### config.mk
export PLATFORM = ihp-sg13g2
export DESIGN_NAME = mic_level_meter_flat
export DESIGN_NICKNAME = d
export VERILOG_FILES = /design/src/rtl/mic_pkg.sv /design/src/rtl/mic_level_meter_if.sv /design/src/rtl/dc_blocker.sv /design/src/rtl/mic_level_meter.sv /design/src/flat_wrapper.sv
export SDC_FILE = /design/constraint.sdc
export NUM_CORES = 1
export LEC_CHECK = 0
export ABC_AREA = 1
export BUFFER_PORTS_ARGS = -buffer_cell sg13g2_buf_2
export CORE_AREA = 24 24 174 177
export CTS_CLUSTER_SIZE = 6
export DETAILED_ROUTE_END_ITERATION = 16
export DIE_AREA = 0 0 198 201
export PLACE_DENSITY = 0.87
export SETUP_SLACK_MARGIN = 0.3
export SYNTH_ARGS = -nofsm -noshare
export SYNTH_HDL_FRONTEND = slang
export SYNTH_SLANG_ARGS = --single-unit
### constraint.sdc
create_clock -name clk -period 3.6 [get_ports clk]
set_input_delay 0.72 -clock clk [delete_from_list [all_inputs] [get_ports clk]]
set_output_delay 0.72 -clock clk [all_outputs]
set_load 0.02 [all_outputs]
### src/rtl/mic_pkg.sv
// Shared types and saturation helpers for the mic level meter datapath.
package mic_pkg;

  localparam int DEFAULT_SAMPLE_DEPTH = 16;

  // Clamp a sign-extended value into the signed range of 'width' bits.
  function automatic logic signed [31:0] sat_signed(input logic signed [31:0] value,
                                                    input int width);
    logic signed [31:0] hi;
    logic signed [31:0] lo;
    hi = (32'sd1 <<< (width - 1)) - 32'sd1;
    lo = -(32'sd1 <<< (width - 1));
    if (value > hi) return hi;
    if (value < lo) return lo;
    return value;
  endfunction

  // Magnitude with the most negative code folded onto the largest positive one.
  function automatic logic [31:0] abs_sat(input logic signed [31:0] value, input int width);
    logic signed [31:0] hi;
    logic signed [31:0] m;
    hi = (32'sd1 <<< (width - 1)) - 32'sd1;
    m  = (value < 0) ? -value : value;
    if (m > hi) m = hi;
    return m;
  endfunction

endpackage

### src/rtl/mic_level_meter_if.sv
// Decimated sample stream between the level meter and its consumer.
interface mic_level_meter_if #(
  parameter int SD = 16
);
  logic signed [SD-1:0] sample_out;
  logic                 sample_valid;
  logic                 sample_ready;

  modport master (output sample_out, output sample_valid, input sample_ready);
  modport slave  (input sample_out, input sample_valid, output sample_ready);
endinterface

### src/rtl/dc_blocker.sv
// First-order DC tracker: y = x - (acc >>> DC_SHIFT), acc integrates y before saturation.
// One cycle from en to y_valid; acc only moves on en.
module dc_blocker
  import mic_pkg::*;
#(
  parameter int SD       = DEFAULT_SAMPLE_DEPTH,
  parameter int DC_SHIFT = 8
) (
  input  logic                 clk,
  input  logic                 rst,
  input  logic signed [SD-1:0] x,
  input  logic                 en,
  output logic signed [SD-1:0] y,
  output logic                 y_valid
);

  localparam int AW = SD + DC_SHIFT + 1;

  logic signed [AW-1:0] acc_q, acc_d;
  logic signed [SD-1:0] y_q, y_d;
  logic                 y_vld_q, y_vld_d;
  logic signed [SD:0]   dc;
  logic signed [SD:0]   hp;

  always_comb begin
    dc      = (SD+1)'(acc_q >>> DC_SHIFT);
    hp      = $signed({x[SD-1], x}) - dc;
    acc_d   = acc_q;
    y_d     = y_q;
    y_vld_d = en;
    if (en) begin
      // acc is wide enough to never wrap, so it integrates the unsaturated difference
      acc_d = acc_q + AW'(hp);
      y_d   = SD'(sat_signed(32'(hp), SD));
    end
  end

  always_ff @(posedge clk or posedge rst) begin
    if (rst) begin
      acc_q   <= '0;
      y_q     <= '0;
      y_vld_q <= 1'b0;
    end else begin
      acc_q   <= acc_d;
      y_q     <= y_d;
      y_vld_q <= y_vld_d;
    end
  end

  assign y       = y_q;
  assign y_valid = y_vld_q;

endmodule

### src/rtl/mic_level_meter.sv
// Decimates audio_in, removes DC, streams samples on valid/ready and drives a decaying peak level.
// A new sample overwrites an unaccepted one and bumps the saturating dropped count.
module mic_level_meter
  import mic_pkg::*;
#(
  parameter int SAMPLE_DEPTH = DEFAULT_SAMPLE_DEPTH,
  parameter int DECIMATE     = 256,
  parameter int DC_SHIFT     = 8,
  parameter int DECAY_SHIFT  = 4,
  parameter int LEVEL_BITS   = 8
) (
  input  logic                           clk,
  input  logic                           rst,
  input  logic signed [SAMPLE_DEPTH-1:0] audio_in,
  mic_level_meter_if.master              smp,
  output logic [LEVEL_BITS-1:0]          level,
  output logic [7:0]                     dropped
);

  localparam int CW = $clog2(DECIMATE);
  localparam int MW = SAMPLE_DEPTH - 1;

  logic [CW-1:0]                  cnt_q, cnt_d;
  logic                           tick;
  logic signed [SAMPLE_DEPTH-1:0] x_q, x_d;
  logic                           x_vld_q, x_vld_d;
  logic signed [SAMPLE_DEPTH-1:0] y;
  logic                           y_valid;
  logic signed [SAMPLE_DEPTH-1:0] out_q, out_d;
  logic                           vld_q, vld_d;
  logic [MW-1:0]                  mag_q, mag_d;
  logic                           mag_vld_q, mag_vld_d;
  logic [MW-1:0]                  peak_q, peak_d;
  logic [MW-1:0]                  decayed;
  logic [7:0]                     drop_q, drop_d;

  dc_blocker #(
    .SD       (SAMPLE_DEPTH),
    .DC_SHIFT (DC_SHIFT)
  ) u_dc_blocker (
    .clk     (clk),
    .rst     (rst),
    .x       (x_q),
    .en      (x_vld_q),
    .y       (y),
    .y_valid (y_valid)
  );

  always_comb begin
    tick      = (cnt_q == CW'(DECIMATE - 1));
    cnt_d     = tick ? '0 : cnt_q + 1'b1;
    x_d       = tick ? audio_in : x_q;
    x_vld_d   = tick;

    out_d     = y_valid ? y : out_q;
    vld_d     = vld_q & ~smp.sample_ready;
    if (y_valid) vld_d = 1'b1;

    // Overwrite only counts as a drop if the held sample is not leaving this same edge
    drop_d    = drop_q;
    if (y_valid && vld_q && !smp.sample_ready && drop_q != 8'hFF) drop_d = drop_q + 8'd1;

    mag_d     = y_valid ? MW'(abs_sat(32'(y), SAMPLE_DEPTH)) : mag_q;
    mag_vld_d = y_valid;

    decayed   = peak_q - (peak_q >> DECAY_SHIFT);
    peak_d    = peak_q;
    if (mag_vld_q) peak_d = (mag_q > decayed) ? mag_q : decayed;
  end

  always_ff @(posedge clk or posedge rst) begin
    if (rst) begin
      cnt_q     <= '0;
      x_q       <= '0;
      x_vld_q   <= 1'b0;
      out_q     <= '0;
      vld_q     <= 1'b0;
      mag_q     <= '0;
      mag_vld_q <= 1'b0;
      peak_q    <= '0;
      drop_q    <= '0;
    end else begin
      cnt_q     <= cnt_d;
      x_q       <= x_d;
      x_vld_q   <= x_vld_d;
      out_q     <= out_d;
      vld_q     <= vld_d;
      mag_q     <= mag_d;
      mag_vld_q <= mag_vld_d;
      peak_q    <= peak_d;
      drop_q    <= drop_d;
    end
  end

  assign smp.sample_out   = out_q;
  assign smp.sample_valid = vld_q;
  assign level            = peak_q[SAMPLE_DEPTH-2 -: LEVEL_BITS];
  assign dropped          = drop_q;

endmodule

### src/flat_wrapper.sv
// flat-port wrapper written by rule: the top's interface ports become plain ports
module mic_level_meter_flat import mic_pkg::*;
#(
  parameter int SAMPLE_DEPTH = DEFAULT_SAMPLE_DEPTH,
  parameter int DECIMATE     = 256,
  parameter int DC_SHIFT     = 8,
  parameter int DECAY_SHIFT  = 4,
  parameter int LEVEL_BITS   = 8
)
  (clk, rst, audio_in, level, dropped, smp_sample_out, smp_sample_valid, smp_sample_ready);
  mic_level_meter_if #(.SD(16)) smp_i ();
  input  logic clk;
  input  logic rst;
  input  logic signed [SAMPLE_DEPTH-1:0] audio_in;
  output logic [LEVEL_BITS-1:0] level;
  output logic [7:0] dropped;
  output wire logic [$bits(smp_i.sample_out)-1:0] smp_sample_out;
  output wire logic [$bits(smp_i.sample_valid)-1:0] smp_sample_valid;
  input wire logic [$bits(smp_i.sample_ready)-1:0] smp_sample_ready;
  assign smp_sample_out = smp_i.sample_out;
  assign smp_sample_valid = smp_i.sample_valid;
  assign smp_i.sample_ready = smp_sample_ready;
  mic_level_meter #(.SAMPLE_DEPTH(SAMPLE_DEPTH), .DECIMATE(DECIMATE), .DC_SHIFT(DC_SHIFT), .DECAY_SHIFT(DECAY_SHIFT), .LEVEL_BITS(LEVEL_BITS)) u_core (.clk(clk), .rst(rst), .audio_in(audio_in), .smp(smp_i), .level(level), .dropped(dropped));
endmodule
# == Word level (Yosys, flattened, before mapping) ==
# Index checks and enable logic that the tools add are counted.
# word_totals
register_bits,123
input_bits,19
elab_cells,45
# classes
n_addsub,6
order_cmp,5
n_eq_ne,2
mux,14
bitwise_logic,2
n_reduce_logical,4
# op_table
cell,n
16-bit 2-to-1 mux,4
"32-bit by 16-bit greater-than comparator with 1-bit output, second input constant",1
32-bit 2-to-1 mux,1
16-bit negation with 32-bit output,1
15-bit 2-to-1 mux,2
25-bit by 17-bit adder with 25-bit output,1
"17-bit by 16-bit greater-than comparator with 1-bit output, second input constant",1
"17-bit by 16-bit less-than comparator with 1-bit output, second input constant",1
16-bit by 17-bit subtractor with 17-bit output,1
"8-bit by 1-bit adder with 8-bit output, second input constant",2
"16-bit by 1-bit less-than comparator with 1-bit output, second input constant",1
15-bit greater-than comparator,1
15-bit by 11-bit subtractor with 15-bit output,1
"8-bit == test, second input constant",1
8-bit 2-to-1 mux,1
"8-bit != test, second input constant",1
1-bit 2-to-1 mux,6
1-bit logical AND,3
1-bit bitwise AND,1
1-bit zero test,1
1-bit NOT,1

# == Longest topological paths before layout ==
# Gate-level depths: netlist of run 1.
# depth
depth_word,8
mapped_depth,36
mapped_depth_nobuf,36

# == Hierarchy ==
# A second synthesis of run 1 with hierarchy kept.
# hier_totals
cells_unflattened,1039
hier_area_um2,14224.1
# by_module_without_submodules
mod,instances,cells_per_inst,area_per_inst_um2,seq_area_each_um2
mic_level_meter,1,537,8160.6,3968.1
dc_blocker,1,502,6063.6,2057.5

# == Worst setup path before layout of run 1 ==
# Ideal clock, no wire load.
# synth_timing
kind,reg2reg
startpoint,register u_core.u_dc_blocker.acc_q[9]
endpoint,register u_core.u_dc_blocker.acc_q[24]
setup_time_ns,0.119
arrival_ns,2.458
required_ns,3.481
slack_ns,1.023
path_stages_with_launch,35
n_path_buf,1
path_cell_list,dfrbpq_1 -> buf_16 -> inv_8 -> nor2_2 -> o21ai_1 -> nand2_2 -> nand2_2 -> nand3_1 -> nand2_2 -> nand2_2 -> nand2_2 -> nand3_1 -> nand2_2 -> nand3_1 -> nand2_2 -> nand3_1 -> nand2_2 -> nand3_1 -> nand2_2 -> xnor2_1 -> nand3_1 -> nand2_2 -> nand3_1 -> nand2_2 -> nand3_1 -> nand2_2 -> nand3_1 -> nand2_2 -> nand3_1 -> nand2_2 -> nand3_1 -> nand2_1 -> nand2_2 -> nand3_1 -> nand2_2
# synth_between
elab_chain_cells,2
# synth_lines
item,line,source
from (decl),dc_blocker.sv:19,"logic signed [AW-1:0] acc_q, acc_d;"
from (signal assigned),dc_blocker.sv:40,acc_q <= '0;
from (signal assigned),dc_blocker.sv:44,acc_q <= acc_d;
16-bit by 17-bit subtractor with 17-bit output,dc_blocker.sv:27,"hp = $signed({x[SD-1], x}) - dc;"
25-bit by 17-bit adder with 25-bit output (*),dc_blocker.sv:33,acc_d = acc_q + AW'(hp);
# Every way passes the cells marked *; elsewhere a longest branch is shown, timed or not.
# A chain may end at the register's enable or synchronous reset.

# == Worst setup path in the final report of run 1 ==
# layout_timing
startpoint,register u_core.u_dc_blocker.acc_q[8]
endpoint,register u_core.u_dc_blocker.acc_q[24]
# The elaborated chain is that of the path after synthesis.

==> run metrics, run 1 <==
post-route insts no fill=1072; compound-cell area share of the yosys netlist=14.4%; most used cell, CP=nand2_2; Clk pin slew, worst setup/hold paths=0.03 ns; largest stage delay on the critical path=0.21 ns; final-layout fill cell count=slightly below 1000; Synth cell types=36; share of layout cells above drive strength 1=14.5%; mapped cell area=13500 um^2; final WL=approximately 24000 um; Worst Setup Start Kind=flip-flop; global-route usage over all layers=about 8.2%; Skew-Pair Late Insertion Delay=0.37 ns; Avg Cell Area, Syn=14.1 um^2; Crit. Startpoint=u_core.u_dc_blocker.acc_q[8]$_DFFE_PP0P_; TNS Setup=0 ns; max-fanout violation count=1; Seq cells post-synth=123; Least-Margin Pin Slew=0.317 ns; placed cells=1012; xor/xnor share of the synthesized area=9.68%; CTS Buf Count=49; RSZ-0062 raised after global routing=true; crit path DAT=roughly 3.3 ns; r2r endpoint=u_core.u_dc_blocker.acc_q[24]$_DFFE_PP0P_; R2R Path Start=u_core.u_dc_blocker.acc_q[8]$_DFFE_PP0P_; Sw Pwr=0.601 mW; mux share of post-synthesis cell area=1.48%; Well Taps=0; PwrDens=about 250 nW/um^2; Rel. slew slack=87.3%; first-pass GRT wire length=38600 um; Switching Fraction=~16%; commonest non-fill, non-tap cell in the layout=inv_1; Clock Sinks=123; Synth area leader=dfrbpq_1; DRC viols=0; CP required=3.84 ns; Fmax=328 MHz; max_cap viols=0; Seq pwr share=48.7%; CTS tree=done; antenna cells=0; combinational fraction of design power=between 3 and 4%; initial antenna violation count=0; DIE HEIGHT=201 um; routability cong.=0.508; vias in the first global route=6165; register area share after synthesis=44.7%; commonest non-fill, non-tap cells in the layout=inv_1 (126), dfrbpq_1 (118), nand2_1 (113), nor2_1 (101), o21ai_1 (91); Finish-stage setup viols=0; FF/Latch Area=6030 um^2; Synth area leaders=dfrbpq_1 (45%), xnor2_1 (8.1%), nand2_1 (6.1%); largest net degree at the start of global routing=17; antenna viol nets, final=0; Wirelength per Cell=22.5 um; Ports=52; yosys warns=1; Starting Density=61.1%; internal power=~3.2 mW; Worst Clk Skew=~0.013 ns; CP max FO=7; Crit. End Element=flip-flop; vias per std cell=6.10; global route total overflow=0; IO Port Bufs=51; initial DRC count=about 420; Simple-Gate Fraction of Synth Area=a little over a fifth; failing checks=max-fanout violations; H-Tree Level Count=5; core area=about 22000 um^2; CP max-delay cell=dfrbpq_2; worst hold path class=reg -> reg; overall power=3.82 mW; Hold WS=0.268 ns; minimum clock period=3.05 ns; root buffer cell=buf_8; die width=198 um; fin util=70.4%; Worst R2R Setup Slack=~0.55 ns; Vias=6543; clock buffer depth=3; Net count, final=1088; Final Cycle Share=between 80% and 90%; Syn Inst Count=954; status=complete, but fails checks; Post-DP HPWL=17800 um; clock power share=48.1%; Syn Nets=approximately 970; Rows=39; die area=39800 um^2; top cell type's share of synthesized area=between 40% and 50%; Pre-antenna DRT Iters=5; final slew viol count=0; reg2reg path depth=33; maximum vdd drop=0.00511 V; combinational family with the most area after synthesis=simple AND/OR/NAND/NOR gates; critical setup path kind=reg -> reg; area delta synth->final=15.1%; Fin. Hold Viols=0; Multi-input gate area=~6400 um^2; CP endpoint=u_core.u_dc_blocker.acc_q[24]$_DFFE_PP0P_; Leakage=529 nW
==> state kept, by name, indices dropped and copies added (netlist names) <==
| name | flops |
|---|---|
| u_core.u_dc_blocker.acc_q | 25 |
| u_core.smp.sample_out | 16 |
| u_core.u_dc_blocker.y | 16 |
| u_core.x_q | 16 |
| u_core.mag_q | 15 |
| u_core.peak_q | 15 |
| u_core.cnt_q | 8 |
| u_core.dropped | 8 |
| u_core.mag_vld_q | 1 |
| u_core.smp.sample_valid | 1 |
| u_core.u_dc_blocker.y_valid | 1 |
| u_core.x_vld_q | 1 |
==> through the flow <==
step | area (um^2) | worst slack [ns]
6_report | 15500 | 0.553
3_3_place_gp | 13900 | 0.610
2_1_floorplan | 13500 | 0.567
5_1_grt | 15500 | 0.268
4_1_cts | 15500 | 0.458
3_5_place_dp | 13900 | 0.459
==> cells in the mapped netlist (all sizes together) <==
cell and n:
nand2 148, inv 126, dfrbpq 123, nor2 104, o21ai 91, a21oi 86
xnor2 75, buf 45, nand3 41, nand2b 30, a22oi 27, xor2 15
mux2 11, nor2b 11, nor3 8, a21o 2, and2 2, nand3b 2
or2 2, a221oi 1, and3 1, and4 1, nand4 1, nor4 1
==> worst min path at each step <==
| stage | start | to | slack, ns | cells past startpoint |
|---|---|---|---|---|
| after global routing | u_core.cnt_q[5]$_DFF_PP0_ | u_core.cnt_q[5]$_DFF_PP0_ | 0.28 | 1 |
| after floorplan | u_core.u_dc_blocker.y_valid$_DFF_PP0_ | u_core.mag_vld_q$_DFF_PP0_ | 0.19 | 0 |
| after CTS | u_core.cnt_q[0]$_DFF_PP0_ | u_core.cnt_q[0]$_DFF_PP0_ | 0.27 | 1 |
| after global placement | u_core.cnt_q[0]$_DFF_PP0_ | u_core.cnt_q[0]$_DFF_PP0_ | 0.26 | 1 |
| final | u_core.cnt_q[0]$_DFF_PP0_ | u_core.cnt_q[0]$_DFF_PP0_ | 0.27 | 1 |
| after detailed placement | u_core.cnt_q[0]$_DFF_PP0_ | u_core.cnt_q[0]$_DFF_PP0_ | 0.26 | 1 |
==> worst max-delay path, delay by kind of cell, from the launching register on <==
kind,cells,cell delay [ns]
AND/OR/NAND/NOR,27,2.00
AO/OA/AOI/OAI,3,0.44
flip-flops,1,0.21
buffers and inverters,2,0.16
XOR/XNOR,1,0.10
==> cell type report <==
type / instances / share of cell area, %
flip-flops and latches: 123 / 38.8
multi-input cells: 660 / 41.0
clock buffers: 49 / 9.68
clock inverters: 5 / 0.175
inverters: 126 / 4.59
repair buffers: 109 / 5.70
==> cell families (layout without fill, tap and decap cells) <==
group,after synthesis,count (layout)
xor+xnor,90,90
compound gates,207,207
mux,11,11
flops,123,123
buf+inv,171,289
simple gates,352,352
==> metal layers <==
metal   routed length [um]  vias up  track usage (%)
Metal1                   -     3392                -
Metal2               13400     2941             22.3
Metal3                9640      210             11.7
Metal4                1080        0            0.125
Metal5                   0        -                0
==> power groups by stage <==
stage	clock, mW	sequential, mW	combinational (mW)
3_5_place_dp	0	1.87	0.115
5_1_grt	1.92	1.86	0.131
6_report	1.84	1.86	0.119
3_3_place_gp	0	1.87	0.112
4_1_cts	1.85	1.86	0.116
2_1_floorplan	0	1.88	0.0854
==> repair_timing <==
item,in CTS,in global routing
setup buffers,0,6
gates resized for setup,0,8
setup endpoints to repair,0,4
hold buffers,0,0
(Power assumes the default switching activity.)
==> run 2, diff against run 1 <==
CORE_AREA = 24 24 182 185   (was 24 24 174 177)
DIE_AREA = 0 0 206 209   (was 0 0 198 201)
PLACE_DENSITY = 0.83   (was 0.87)
clock period = 2.77 ns   (was 3.6 ns; I/O delays follow)
==> run metrics, run 2 (same netlist as run 1, synthesis figures left out) <==
status=complete, but fails checks; failing checks=max-fanout violations, negative setup slack; area delta synth->final=28.1%; max FFs per register=25; Wirelength per Cell=between 20 and 25 um; global route total overflow=0; commonest non-fill, non-tap cell in the layout=buf_1; maximum vdd drop=~0.011 V; commonest non-fill, non-tap cells in the layout=buf_1 (171), inv_1 (123), dfrbpq_1 (115), nand2_1 (98), nor2_1 (94); Rows=41; crit path DAT=3.44 ns; IO Port Bufs=51; max-fanout violation count=1; fin area=17300 um^2; first-pass GRT wire length=42000 um; placed standard-cell area=14300 um^2; max_cap viols=0; root buffer cell=buf_8; PwrDens=between 200 and 300 nW/um^2; Fin. Hold Viols=0; routability cong.=a little under 0.5; initial antenna violation count=0; Top Usage Layer GRT=Metal2; final-layout fill cell count=between 1000 and 1500; global-route usage over all layers=8.14%; DIE HEIGHT=209 um; Top reg by flops=u_core.u_dc_blocker.acc_q; antenna viol nets, final=0; critical setup path kind=reg -> reg; reg2reg path depth=38; Fmax=313 MHz; CP required=~3 ns; Finish-stage setup viols=12; final WL=28200 um; Worst R2R Setup Slack=-0.43 ns; Metal4 wire length=roughly 2500 um; Ports=52; CP max FO=3; Hold-fix buffers, CTS=0; Metal2 usage=21.4%; Clock Sinks=~120; Net count, final=1243; H-Tree Level Count=5; TNS Setup=-2.25 ns; Leakage=between 600 and 700 nW; DRC viols=0; minimum clock period=3.20 ns; clock buffer depth=3; largest net degree at the start of global routing=17; post-route insts no fill=1227; wl on Metal2=around 15000 um; Vias=7380; Starting Density=between 50% and 60%; placed cells=1052; CTS tree=done; Skew-Pair Late Insertion Delay=between 0.3 and 0.4 ns; initial DRC count=433; Worst Setup Start Kind=flip-flop; Crit. End Element=flip-flop; Least-Margin Pin Slew=0.249 ns; Post-DP HPWL=18100 um; vias per std cell=6.01; WHS Path Cells=1; largest stage delay on the critical path=0.22 ns; die area=43100 um^2; Final Cycle Share=115%; fin util=70.6%; WL Metal3=10600 um; antenna cells=0; share of layout cells above drive strength 1=20.0%; Worst Clk Skew=approximately 0.0080 ns; Setup WS post-layout=-0.427 ns; Pre-antenna DRT Iters=5; RSZ-0062 raised after global routing=true; vias in the first global route=6843; final slew viol count=0; die width=206 um; CTS Buf Count=49; Well Taps=0; worst hold path class=reg -> reg; CP max-delay cell=dfrbpq_2; core area=24500 um^2; Metal3 usage=11.6%; Clk pin slew, worst setup/hold paths=around 0.020 ns; Rel. slew slack=90.1%; GRT Metal4 Usage=0.593%
run 2: cell type report:
cell class / count / area, um^2 / area share, %
clock buffers: 49 / 1500 / 8.70
clock inverters: 5 / 27.2 / 0.157
flip-flops and latches: 123 / 6040 / 34.9
inverters: 126 / 719 / 4.16
multi-input cells: 660 / 6570 / 38.0
repair buffers: 264 / 2430 / 14.0
run 2: power by group:
group / switching [mW] / internal, mW
clock: 0.672 / 1.71
combinational: 0.118 / 0.0952
sequential: 0.0112 / 2.41
run 2: worst paths after layout:
kind / from / endpoint
worst max-delay path: u_core.u_dc_blocker.acc_q[9]$_DFFE_PP0P_ / u_core.u_dc_blocker.y[2]$_DFFE_PP0P_
worst min-delay path: u_core.cnt_q[0]$_DFF_PP0_ / u_core.cnt_q[0]$_DFF_PP0_
worst max register to register: u_core.u_dc_blocker.acc_q[9]$_DFFE_PP0P_ / u_core.u_dc_blocker.y[2]$_DFFE_PP0P_
worst min register to register: u_core.cnt_q[0]$_DFF_PP0_ / u_core.cnt_q[0]$_DFF_PP0_
max in group asynchronous: rst / u_core.u_dc_blocker.acc_q[18]$_DFFE_PP0P_
min in group asynchronous: rst / u_core.cnt_q[0]$_DFF_PP0_
run 2: timing repair:
action,in CTS,in global routing
endpoints found under the hold margin,0,0
endpoints found under the setup margin,39,42
pin swaps,17,34
setup buffers,85,36
gates resized for setup,26,88
run 2: critical path, delay by kind of cell (launching register included):
family	cells	cell delay [ns]
buffers and inverters	33	2.40
flip-flops	1	0.22
AO/OA/AOI/OAI	3	0.24
AND/OR/NAND/NOR	1	0.05
XOR/XNOR	1	0.15
run 2: metal layers:
layer / vias up / share of wire [%]
Metal2: 3301 / 54
Metal1: 3718 / -
Metal3: 353 / 37
Metal4: 8 / 8.9
Metal5: - / 0.025
run 2: metrics by stage:
step	hold WS (ns)	setup slack (ns)	power, mW
2_1_floorplan	0.191	0.193	2.54
3_3_place_gp	0.256	-0.0439	2.59
3_5_place_dp	0.259	-0.165	2.59
4_1_cts	0.266	-0.0816	4.99
5_1_grt	0.281	-0.559	5.14
6_report	0.265	-0.427	5.02
==> run 3, diff against run 2 <==
CORE_AREA = 24 24 171 174   (was 24 24 182 185)
DIE_AREA = 0 0 195 198   (was 0 0 206 209)
PLACE_DENSITY = 0.9   (was 0.83)
clock period = 3.7 ns   (was 2.77 ns; I/O delays follow)
==> run metrics, run 3 (same netlist as run 1, synthesis figures left out) <==
status=complete, but fails checks; failing checks=max-fanout violations; Post-DP HPWL=17700 um; Setup WS post-layout=0.593 ns; fin area=~15000 um^2; post-CTS setup buffers=0; clock buffer depth=3; global-route usage over all layers=8.46%; Finish-stage setup viols=0; initial antenna violation count=0; area delta synth->final=14.7%; H-Tree Level Count=5; Hold-fix buffers, CTS=0; r2r endpoint=u_core.u_dc_blocker.acc_q[24]$_DFFE_PP0P_; Fin. Hold Viols=0; final-layout fill cell count=around 920; Ports=52; final slew viol count=0; Hold Startpoint=u_core.cnt_q[2]$_DFF_PP0_; IO Port Bufs=51; final WL=24400 um; share of layout cells above drive strength 1=14.2%; Placement Setup Slack=0.690 ns; Leakage=512 nW; commonest non-fill, non-tap cells in the layout=inv_1 (126), dfrbpq_1 (123), nand2_1 (113), nor2_1 (101), o21ai_1 (91); worst hold path class=reg -> reg; CP required=3.95 ns; FF/Latch Area=6030 um^2; fin util=71.5%; Crit. End Element=flip-flop; Least-Margin Pin Slew=0.396 ns; core area=between 20000 and 25000 um^2; Hold WS=0.274 ns; Skew-Pair Late Insertion Delay=0.37 ns; Clk pin slew, worst setup/hold paths=0.02 ns; Hold EP=u_core.cnt_q[2]$_DFF_PP0_; largest stage delay on the critical path=0.27 ns; overall power=3.70 mW; Starting Density=62.3%; crit path DAT=3.35 ns; global route total overflow=0; TNS Setup=0 ns; initial DRC count=523; Net count, final=1081; Rel. slew slack=84.2%; Wirelength per Cell=22.9 um; WHS Path Cells=1; vias in the first global route=about 6200; CTS tree=done; DIE HEIGHT=slightly below 200 um; commonest non-fill, non-tap cell in the layout=inv_1; first-pass GRT wire length=39100 um; Clock Sinks=123; Rows=39; Top reg by flops=u_core.u_dc_blocker.acc_q; Fmax=~320 MHz; DRC viols=0; CTS Buf Count=49; most used cell, CP=nand2_2; PwrDens=239 nW/um^2; root buffer cell=buf_8; Vias=~6600; placed standard-cell area=13900 um^2; Final Cycle Share=84.0%; Pre-antenna DRT Iters=5; max FFs per register=25; CP max FO=7; Multi-input gate area=around 6400 um^2; antenna viol nets, final=0; CP max-delay cell=dfrbpq_1; reg2reg path depth=32; R2R Path Start=u_core.u_dc_blocker.acc_q[9]$_DFFE_PP0P_; vias per std cell=6.19; critical setup path kind=reg -> reg; max-fanout violation count=1; placed cells=1011; Worst Setup Start Kind=flip-flop; RSZ-0062 raised after global routing=false; die area=38600 um^2; routability cong.=0.488; Worst Clk Skew=0.00913 ns; Worst R2R Setup Slack=0.59 ns; antenna cells=0; largest net degree at the start of global routing=17; die width=195 um; minimum clock period=3.11 ns; Well Taps=0; maximum vdd drop=0.00374 V; max_cap viols=0; post-route insts no fill=1065
## run 3: worst max-delay path by stage
| stage | slack, ns | endpoint | from | cells after the start |
|---|---|---|---|---|
| 2_1_floorplan | 0.65 | u_core.cnt_q[0]$_DFF_PP0_ | rst | 1 |
| 3_3_place_gp | 0.82 | u_core.u_dc_blocker.acc_q[24]$_DFFE_PP0P_ | u_core.u_dc_blocker.acc_q[9]$_DFFE_PP0P_ | 33 |
| 3_5_place_dp | 0.69 | u_core.u_dc_blocker.acc_q[24]$_DFFE_PP0P_ | u_core.u_dc_blocker.acc_q[9]$_DFFE_PP0P_ | 32 |
| 4_1_cts | 0.59 | u_core.u_dc_blocker.acc_q[24]$_DFFE_PP0P_ | u_core.u_dc_blocker.acc_q[9]$_DFFE_PP0P_ | 32 |
| 5_1_grt | 0.32 | u_core.u_dc_blocker.acc_q[24]$_DFFE_PP0P_ | u_core.u_dc_blocker.acc_q[9]$_DFFE_PP0P_ | 32 |
| 6_report | 0.59 | u_core.u_dc_blocker.acc_q[24]$_DFFE_PP0P_ | u_core.u_dc_blocker.acc_q[9]$_DFFE_PP0P_ | 32 |
## run 3: cell type report
| type | count | share of cell area, % |
|---|---|---|
| inverter | 126 | 4.61 |
| clock inverter | 5 | 0.176 |
| clock buffer | 49 | 9.72 |
| multi-input combinational | 660 | 41.1 |
| timing repair buffer | 102 | 5.42 |
| sequential | 123 | 38.9 |
## run 3: worst max-delay path, delay by kind of cell (launching register included)
kind	cells	cell delay, ns
and+or+nand+nor	26	2.02
buffers and inverters	2	0.20
xor gates and xnor gates	1	0.11
AOI/OAI and AO/OA	3	0.41
DFF	1	0.27
## run 3: where the power goes
part / internal [mW] / total [mW] / switching, mW
Clock: 1.28 / 1.78 / 0.499
Combinational: 0.0431 / 0.114 / 0.0710
Sequential: 1.80 / 1.81 / 0.00784
## run 3: per-layer routing
| metal | vias to the layer above | wire, um | track usage [%] |
|---|---|---|---|
| Metal2 | 2956 | 13600 | 23.7 |
| Metal1 | 3380 | - | - |
| Metal4 | 4 | 1520 | 0.219 |
| Metal5 | - | 28 | 0 |
| Metal3 | 249 | 9240 | 11.4 |
## run 3: what timing repair did
action	4_1_cts	5_1_grt
endpoints found under the hold margin	0	0
resized for setup	0	2
endpoints found under the setup margin	0	2
